### src/rtl/alu_operand_stage.sv
// ALU operand stage: resolves register operands through the EX/WB bypass paths,
// selects the X/Y sources and holds one decoded instruction for the ALU behind a
// valid/ready handshake, with a load-use interlock on the upstream side.
module alu_operand_stage #(
    parameter int STALL_CNT_W = 16
) (
    input  logic                   i_clk,
    input  logic                   i_rst,
    input  logic                   i_flush,

    input  logic                   i_valid,
    output logic                   o_ready,

    input  logic [31:0]            i_pc,
    input  logic [31:0]            i_rs1_data,
    input  logic [31:0]            i_rs2_data,
    input  logic [31:0]            i_imm,
    input  logic [4:0]             i_rs1_addr,
    input  logic [4:0]             i_rs2_addr,
    input  logic [4:0]             i_rd_addr,
    input  logic [2:0]             i_funct3,
    input  logic                   i_funct7b5,
    input  logic                   i_src_a_pc,
    input  logic                   i_src_b_imm,

    input  logic                   i_ex_fwd_valid,
    input  logic [4:0]             i_ex_fwd_rd,
    input  logic [31:0]            i_ex_fwd_data,
    input  logic                   i_wb_fwd_valid,
    input  logic [4:0]             i_wb_fwd_rd,
    input  logic [31:0]            i_wb_fwd_data,

    input  logic                   i_ld_busy,
    input  logic [4:0]             i_ld_rd,

    output logic                   o_valid,
    input  logic                   i_ready,
    output logic [2:0]             o_op,
    output logic                   o_op2,
    output logic [31:0]            o_x,
    output logic [31:0]            o_y,
    output logic [4:0]             o_rd_addr,
    output logic [31:0]            o_pc,
    output logic [STALL_CNT_W-1:0] o_stall_cnt
);

    localparam int NSRC = 2;

    typedef enum logic {
        EMPTY = 1'b0,
        FULL  = 1'b1
    } state_t;

    state_t                 state_reg;
    state_t                 state_next;
    logic [2:0]             op_reg;
    logic                   op2_reg;
    logic [31:0]            x_reg;
    logic [31:0]            y_reg;
    logic [4:0]             rd_reg;
    logic [31:0]            pc_reg;
    logic [STALL_CNT_W-1:0] stall_reg;

    logic [4:0]             rs_addr   [NSRC];
    logic [31:0]            rs_data   [NSRC];
    logic [31:0]            rs_val    [NSRC];
    logic [NSRC-1:0]        src_bypass;
    logic [NSRC-1:0]        ld_hit;

    logic                   hazard;
    logic                   capture;
    logic                   consume;
    logic [31:0]            x_next;
    logic [31:0]            y_next;
    logic                   op2_next;

    assign rs_addr[0]    = i_rs1_addr;
    assign rs_addr[1]    = i_rs2_addr;
    assign rs_data[0]    = i_rs1_data;
    assign rs_data[1]    = i_rs2_data;
    // A source replaced by pc/imm neither needs forwarding nor can cause a load-use stall.
    assign src_bypass[0] = i_src_a_pc;
    assign src_bypass[1] = i_src_b_imm;

    genvar gi;
    generate
        for (gi = 0; gi < NSRC; gi++) begin : g_src
            logic ex_hit;
            logic wb_hit;

            assign ex_hit = i_ex_fwd_valid && (i_ex_fwd_rd != 5'd0) && (i_ex_fwd_rd == rs_addr[gi]);
            assign wb_hit = i_wb_fwd_valid && (i_wb_fwd_rd != 5'd0) && (i_wb_fwd_rd == rs_addr[gi]);

            // x0 is hardwired zero; the younger EX result wins over WB.
            assign rs_val[gi] = (rs_addr[gi] == 5'd0) ? 32'd0         :
                                ex_hit                ? i_ex_fwd_data :
                                wb_hit                ? i_wb_fwd_data :
                                                        rs_data[gi];

            assign ld_hit[gi] = (i_ld_rd == rs_addr[gi]) && !src_bypass[gi];
        end
    endgenerate

    assign hazard  = i_valid && i_ld_busy && (i_ld_rd != 5'd0) && (|ld_hit);

    assign o_valid = (state_reg == FULL);
    assign o_ready = (!o_valid || i_ready) && !hazard;
    assign capture = i_valid && o_ready && !i_flush;
    assign consume = o_valid && i_ready;

    always_comb begin
        state_next = state_reg;
        case (state_reg)
            EMPTY: if (capture) state_next = FULL;
            FULL:  if (consume && !capture) state_next = EMPTY;
            default: state_next = EMPTY;
        endcase
        if (i_flush) state_next = EMPTY;
    end

    always_ff @(posedge i_clk or posedge i_rst) begin
        if (i_rst) begin
            state_reg <= EMPTY;
        end else begin
            state_reg <= state_next;
        end
    end

    always_comb begin
        x_next   = i_src_a_pc  ? i_pc  : rs_val[0];
        y_next   = i_src_b_imm ? i_imm : rs_val[1];
        op2_next = 1'b0;
        // Shifts only use the low five bits of the amount.
        if (i_funct3 == 3'b001 || i_funct3 == 3'b101) begin
            y_next = {27'd0, y_next[4:0]};
        end
        case (i_funct3)
            3'b000:  op2_next = i_funct7b5 && !i_src_b_imm;
            3'b101:  op2_next = i_funct7b5;
            default: op2_next = 1'b0;
        endcase
    end

    always_ff @(posedge i_clk or posedge i_rst) begin
        if (i_rst) begin
            op_reg  <= 3'd0;
            op2_reg <= 1'b0;
            x_reg   <= 32'd0;
            y_reg   <= 32'd0;
            rd_reg  <= 5'd0;
            pc_reg  <= 32'd0;
        end else if (capture) begin
            op_reg  <= i_funct3;
            op2_reg <= op2_next;
            x_reg   <= x_next;
            y_reg   <= y_next;
            rd_reg  <= i_rd_addr;
            pc_reg  <= i_pc;
        end
    end

    // Back-pressure counter: saturates rather than wrapping so long stalls stay visible.
    always_ff @(posedge i_clk or posedge i_rst) begin
        if (i_rst) begin
            stall_reg <= '0;
        end else if (o_valid && !i_ready && (stall_reg != {STALL_CNT_W{1'b1}})) begin
            stall_reg <= stall_reg + 1'b1;
        end
    end

    assign o_op        = op_reg;
    assign o_op2       = op2_reg;
    assign o_x         = x_reg;
    assign o_y         = y_reg;
    assign o_rd_addr   = rd_reg;
    assign o_pc        = pc_reg;
    assign o_stall_cnt = stall_reg;

endmodule

### config.mk
export PLATFORM = ihp-sg13g2
export DESIGN_NAME = alu_operand_stage
export DESIGN_NICKNAME = d
export VERILOG_FILES = /design/src/rtl/alu_operand_stage.sv
export SDC_FILE = /design/constraint.sdc
export NUM_CORES = 1
export LEC_CHECK = 0
export CAP_MARGIN = 30
export CORE_MARGIN = 20
export CORE_UTILIZATION = 56
export CTS_CLUSTER_DIAMETER = 60
export DETAILED_ROUTE_END_ITERATION = 7
export DONT_BUFFER_PORTS = 1
export GPL_TIMING_DRIVEN = 0
export PLACE_DENSITY = 0.74
export SLEW_MARGIN = 20
export SYNTH_ARGS = -nofsm -noshare
export SYNTH_HDL_FRONTEND = slang
export SYNTH_SLANG_ARGS = --single-unit
### constraint.sdc
create_clock -name i_clk -period 6.2 [get_ports i_clk]
set_input_delay 0.62 -clock i_clk [delete_from_list [all_inputs] [get_ports i_clk]]
set_output_delay 0.62 -clock i_clk [all_outputs]
set_load 0.01 [all_outputs]
==> results of run 1 <==
report_power, final:
part	internal, µW	switching (µW)	total, µW
Sequential	1230	114	1340
Combinational	104	108	211
Clock	766	307	1070
worst register-to-register path: stages, from the launching register on:
cell and delay, ns:
dfrbpq_1 0.22, nor2b_1 0.23, nor3_1 0.09, o21ai_1 0.06
buf_4 0.14, buf_1 0.27, buf_8 0.16, buf_1 0.28
buf_4 0.20, buf_1 0.16, nand2_1 0.10, o21ai_1 0.05
path summary, 6_finish.rpt:
path	startpoint	to	slack (ns)	cells past startpoint
worst min register to register	o_stall_cnt[7]$_DFFE_PP0P_	o_stall_cnt[7]$_DFFE_PP0P_	0.32	1
worst max-delay path	i_src_a_pc	o_y[15]$_DFFE_PP0P_	3.95	12
max in group asynchronous	i_rst	o_y[17]$_DFFE_PP0P_	4.83	5
worst max register to register	o_valid$_DFF_PP0_	o_y[15]$_DFFE_PP0P_	4.14	11
min in group asynchronous	i_rst	o_y[3]$_DFFE_PP0P_	0.77	3
worst min-delay path	o_stall_cnt[7]$_DFFE_PP0P_	o_stall_cnt[7]$_DFFE_PP0P_	0.32	1
sequential cells by signal, indices dropped and copies added (netlist names):
signal / count
o_pc: 32
o_x: 32
o_y: 32
o_stall_cnt: 16
o_rd_addr: 5
o_op: 3
o_op2: 1
o_valid: 1
per-stage QoR:
stage	total power (µW)	setup WS (ns)	std cells
2_1_floorplan	1470	3.28	743
3_3_place_gp	1540	2.59	743
3_5_place_dp	1550	3.56	813
4_1_cts	2630	3.95	868
5_1_grt	2700	3.78	869
6_report	2620	3.95	869
layout make-up:
| cell class | instances | area [µm²] | share of cell area (%) |
|---|---|---|---|
| sequential | 122 | 5980 | 39.9 |
| buffer | 56 | 757 | 5.06 |
| timing repair buffer | 71 | 515 | 3.44 |
| inverter | 59 | 321 | 2.15 |
| clock inverter | 6 | 32.7 | 0.218 |
| clock buffer | 49 | 1500 | 10.1 |
| multi-input combinational | 506 | 5860 | 39.1 |
kinds of logic (layout without fill, tap and decap cells):
logic type / after synthesis / in the layout / share of synthesized area (%)
AOI/OAI and AO/OA: 238 / 238 / 19.2
and+or+nand+nor: 146 / 146 / 10.2
DFF: 122 / 122 / 46.3
buffers and inverters: 115 / 241 / 8.35
muxes: 80 / 80 / 11.2
xor gates and xnor gates: 42 / 42 / 4.72
cells in the final DEF (no fill, tap or decap):
cell / instances
a21oi_1: 77
and3_1: 1
nor2_1: 12
dfrbpq_1: 122
o21ai_1: 68
nand2_1: 58
nor3_1: 7
xor2_1: 27
mux2_1: 80
nor4_1: 5
nand4_1: 4
nor4_2: 3
inv_1: 65
or4_1: 1
a221oi_1: 28
xnor2_1: 15
nand2_2: 2
nor2b_1: 1
or2_1: 2
nand2b_1: 7
a22oi_1: 38
buf_1: 85
and4_2: 1
buf_16: 16
nand3_1: 4
buf_2: 10
nor3_2: 3
buf_8: 44
and2_1: 31
buf_4: 21
a21o_1: 27
and4_1: 4
per-layer routing:
metal   vias up  global-route usage (%)  wire length, µm
Metal5        -                       0               54
Metal4        6                    1.13             2780
Metal3      385                    22.1            17500
Metal2     3172                    35.5            19500
Metal1     2978                       -                -
==> results.json, run 1 <==
{
  "status": "finished, violations left",
  "synth_commonest_cells": "122 x dfrbpq_1, 80 x mux2_1, 77 x a21oi_1",
  "cellPowerDensity_nw_per_um2": 175,
  "clk_pin_slew_ns": 0.02,
  "vias": 6541,
  "ys_ff_latch": 122,
  "taps": 0,
  "die_w_um": 192,
  "hold_path.class": "reg -> reg",
  "die-height_um": 192,
  "critPathKind": "in -> reg",
  "overflow": 0,
  "fillers": 1052,
  "final_cell_area_um2": 15000,
  "cp_top_family": "buffers and inverters",
  "vdd.ir_drop.worst_mv": 1.27,
  "postSynthAreaPerCell_um2": 17.4,
  "endpoint_kind": "flop",
  "synth_top_area_cell": "dfrbpq_1",
  "cp-start-kind": "input pin",
  "grt_max_degree": 17,
  "drive_gt1_share_pct": 11.5,
  "cts_resized": 0,
  "drv_cap": 0,
  "diodes": 0,
  "setup_viol": 0,
  "placed_cell_area_um2": 13400,
  "hold_viol_final": 0,
  "syn_area_um2": 12900,
  "cts_tree": "built",
  "yosysSeqAreaShare_pct": 46.3,
  "fin_util_pct": 67.1,
  "cts-buffers-inserted": 49,
  "netlist-cell-type-count": 31,
  "worst_pin_slew_ns": 0.324,
  "netlist_instances": 743,
  "cts.sinks": 122,
  "grt_pass1_vias": 6546,
  "p_leak_uw": 0.576,
  "place_hpwl_mm": 33.4,
  "cp_cell_sequence": "buf_1 -> nor2_1 -> a22oi_1 -> o21ai_1 -> buf_4 -> buf_1 -> buf_8 -> buf_1 -> buf_4 -> buf_1 -> nand2_1 -> o21ai_1",
  "vias_per_cell": 7.53,
  "finalWirelength_mm": 39.9,
  "synth_area_leaders": "dfrbpq_1 46%, mux2_1 11%, a21oi_1 5.4%, o21ai_1 4.8%, nand2_1 3.3%",
  "cp_common_cell": "buf_1",
  "yosysWarnings": 1,
  "slew_violations": 0,
  "setup_tns_ns": 0,
  "synth_most_common_cell": "dfrbpq_1",
  "cts-root-buf": "buf_8",
  "finalClockSkew_ns": 0.00398,
  "clock.fmax_mhz": 445,
  "fin_crit_sh_pct": 36.2,
  "rows": 39,
  "yosysTopAreaCellShare_pct": 46.3,
  "die_area_um2": 36800,
  "critPathArrivalTime_ns": 2.48,
  "min_period_ns": 2.25,
  "postCtsSetupBuffers": 0,
  "port_buffers": 0,
  "htreeDepth": 5,
  "wl_per_cell_um": 45.9,
  "crit_path_max_fanout": 8,
  "globalplace.congestion": 0.635,
  "synth_top_flop_cell": "dfrbpq_1",
  "drc": 0,
  "finalNetCount": 1101,
  "rsz0062_at_grt": "no",
  "io_pins": 359,
  "cp_slowest_cell": "buf_1",
  "cp.required_ns": 6.44,
  "violations": "max-fanout violations",
  "path_buf_inv": 7,
  "area_growth_pct": 15.9,
  "critPathMaxStageDelay_ns": 0.28,
  "drt_iter0_drc": 510,
  "synth_nets": 979,
  "hold_buffers": 0,
  "grt_use_total_pct": 14.3,
  "start_util_pct": 57.9,
  "ant_nets": 0,
  "clk_latency_ns": 0.36,
  "drv_fanout": 1,
  "antenna_found_initial": 0,
  "clock_path_buffers": 3,
  "slew-limit-headroom_pct": 87.1,
  "first_pass_iters": 5,
  "grt_pass1_wl_mm": 56.3,
  "holdWs_ns": 0.323,
  "core-area_um2": 22300
}
(Power assumes the default switching activity.)
==> run 2: changes to the inputs <==
==> constraint.sdc (replaced) <==
create_clock -name i_clk -period 2.35 [get_ports i_clk]
set_input_delay 0.235 -clock i_clk [delete_from_list [all_inputs] [get_ports i_clk]]
set_output_delay 0.235 -clock i_clk [all_outputs]
set_load 0.01 [all_outputs]
==> run 2 against run 1 <==
Effect of this change: the flow still finishes with violations (max-fanout violations); worst setup slack worse by 3.7 ns; final cell count grew 5.2%; design area is 5.0% higher; utilization grew 3.3 points; via count increased by 3.7%; die area did not move; critical path type is now reg -> reg; highest routed layer unchanged.
==> results.json, run 2 (same netlist as run 1, synthesis figures left out) <==
{
  "clk_latency_ns": 0.37,
  "grt_pass1_vias": 6723,
  "die-height_um": 192,
  "drt_iter0_drc": 586,
  "overflow": 0,
  "core-area_um2": 22300,
  "taps": 0,
  "cts.sinks": 122,
  "hold_buffers": 39,
  "fillers": 961,
  "cp-start-kind": "flop",
  "cts_resized": 0,
  "path_buf_inv": 6,
  "die_area_um2": 36800,
  "port_buffers": 0,
  "crit_path_max_fanout": 8,
  "grt_use_total_pct": 14.4,
  "holdWs_ns": 0.0102,
  "layout_common_cells": "122 x dfrbpq_1, 84 x buf_1, 80 x mux2_1",
  "drv_fanout": 1,
  "dp_cells": 812,
  "final_common_cell": "dfrbpq_1",
  "violations": "max-fanout violations",
  "htreeDepth": 5,
  "status": "finished, violations left",
  "setup_tns_ns": 0,
  "slew-limit-headroom_pct": 87.2,
  "multi_input_area_um2": 5860,
  "critPathMaxStageDelay_ns": 0.27,
  "critPathArrivalTime_ns": 2.31,
  "first_pass_iters": 5,
  "vias_per_cell": 7.42,
  "regArea_um2": 5980,
  "vias": 6782,
  "cp.required_ns": 2.58,
  "min_period_ns": 2.08,
  "hold_path.class": "in -> reg",
  "finalNetCount": 1146,
  "slew_violations": 0,
  "cts_tree": "built",
  "grt_pass1_wl_mm": 57.1,
  "io_pins": 359,
  "rows": 39,
  "worst_pin_slew_ns": 0.320,
  "rsz0062_at_grt": "no",
  "area_growth_pct": 21.7,
  "endpoint_kind": "flop",
  "drc": 0,
  "finalWirelength_mm": 40.8,
  "start_util_pct": 57.9,
  "cts-root-buf": "buf_8",
  "cp_common_cell": "buf_1",
  "grt_max_degree": 17,
  "wl_per_cell_um": 44.7,
  "die_w_um": 192,
  "diodes": 0,
  "globalplace.congestion": 0.641,
  "hold_viol_final": 0,
  "drv_cap": 0,
  "clock_path_buffers": 3,
  "drive_gt1_share_pct": 11.1,
  "cellPowerDensity_nw_per_um2": 445,
  "antenna_found_initial": 0,
  "clock.fmax_mhz": 480,
  "place_hpwl_mm": 33.2,
  "p_leak_uw": 0.554,
  "critPathKind": "reg -> reg",
  "cp_cell_sequence": "nor2b_1 -> nor3_1 -> o21ai_1 -> buf_4 -> buf_1 -> buf_8 -> buf_1 -> buf_4 -> buf_1 -> a22oi_1",
  "cp_top_family": "buffers and inverters",
  "setup_viol": 0,
  "postCtsSetupBuffers": 0,
  "cts-buffers-inserted": 49,
  "instances_no_fill": 914,
  "vdd.ir_drop.worst_mv": 8.33,
  "clk_pin_slew_ns": 0.02,
  "cp_slowest_cell": "buf_1",
  "ant_nets": 0,
  "fin_crit_sh_pct": 88.7,
  "finalClockSkew_ns": 0.00599
}
==> run 2: changes by cell type in the layout (fill, tap and decap cells not counted) <==
cell / delta
buf_1: -1
inv_1: -1
dlygate4sd3_1: +46
inv_2: +1
==> run 2: power by group <==
part           internal, µW  total (µW)  switching (µW)
sequential             3230        3540             303
combinational           314         611             296
clock                  2020        2850             825
==> run 2: worst paths after layout <==
| check | from | end | slack (ns) | depth (start not counted) |
|---|---|---|---|---|
| min reg2reg | o_stall_cnt[5]$_DFFE_PP0P_ | o_stall_cnt[5]$_DFFE_PP0P_ | 0.32 | 1 |
| max | o_valid$_DFF_PP0_ | o_x[17]$_DFFE_PP0P_ | 0.27 | 10 |
| max in group asynchronous | i_rst | o_x[3]$_DFFE_PP0P_ | 1.36 | 5 |
| min | i_pc[24] | o_pc[24]$_DFFE_PP0P_ | 0.01 | 1 |
| min in group asynchronous | i_rst | o_y[18]$_DFFE_PP0P_ | 0.40 | 3 |
| max reg2reg | o_valid$_DFF_PP0_ | o_x[17]$_DFFE_PP0P_ | 0.27 | 10 |
==> run 2: cell type report <==
type,instances,area share (%)
Buffer,56,4.82
Sequential cell,122,38.1
Inverter,59,2.06
Timing Repair Buffer,116,8.02
Clock inverter,6,0.208
Multi-Input combinational cell,506,37.3
Clock buffer,49,9.58
==> run 2: through the flow <==
step | util (%) | total power, µW | instance area, µm² | worst slack [ns]
floorplan | - | 3850 | 12900 | 0.837
global placement | 57.9 | 4050 | 12900 | 0.466
detailed placement | 60.2 | 4100 | 13400 | 0.0348
CTS | 69.9 | 6970 | 15600 | 0.237
global route | 70.5 | 7190 | 15700 | 0.117
finish | 70.5 | 7000 | 15700 | 0.266
==> run 2: routing by layer <==
metal	routed length, µm	global-route usage [%]	up-vias
Metal3	18000	22.7	412
Metal4	2860	0.882	12
Metal5	72	0	-
Metal1	-	-	3069
Metal2	19900	35.7	3289
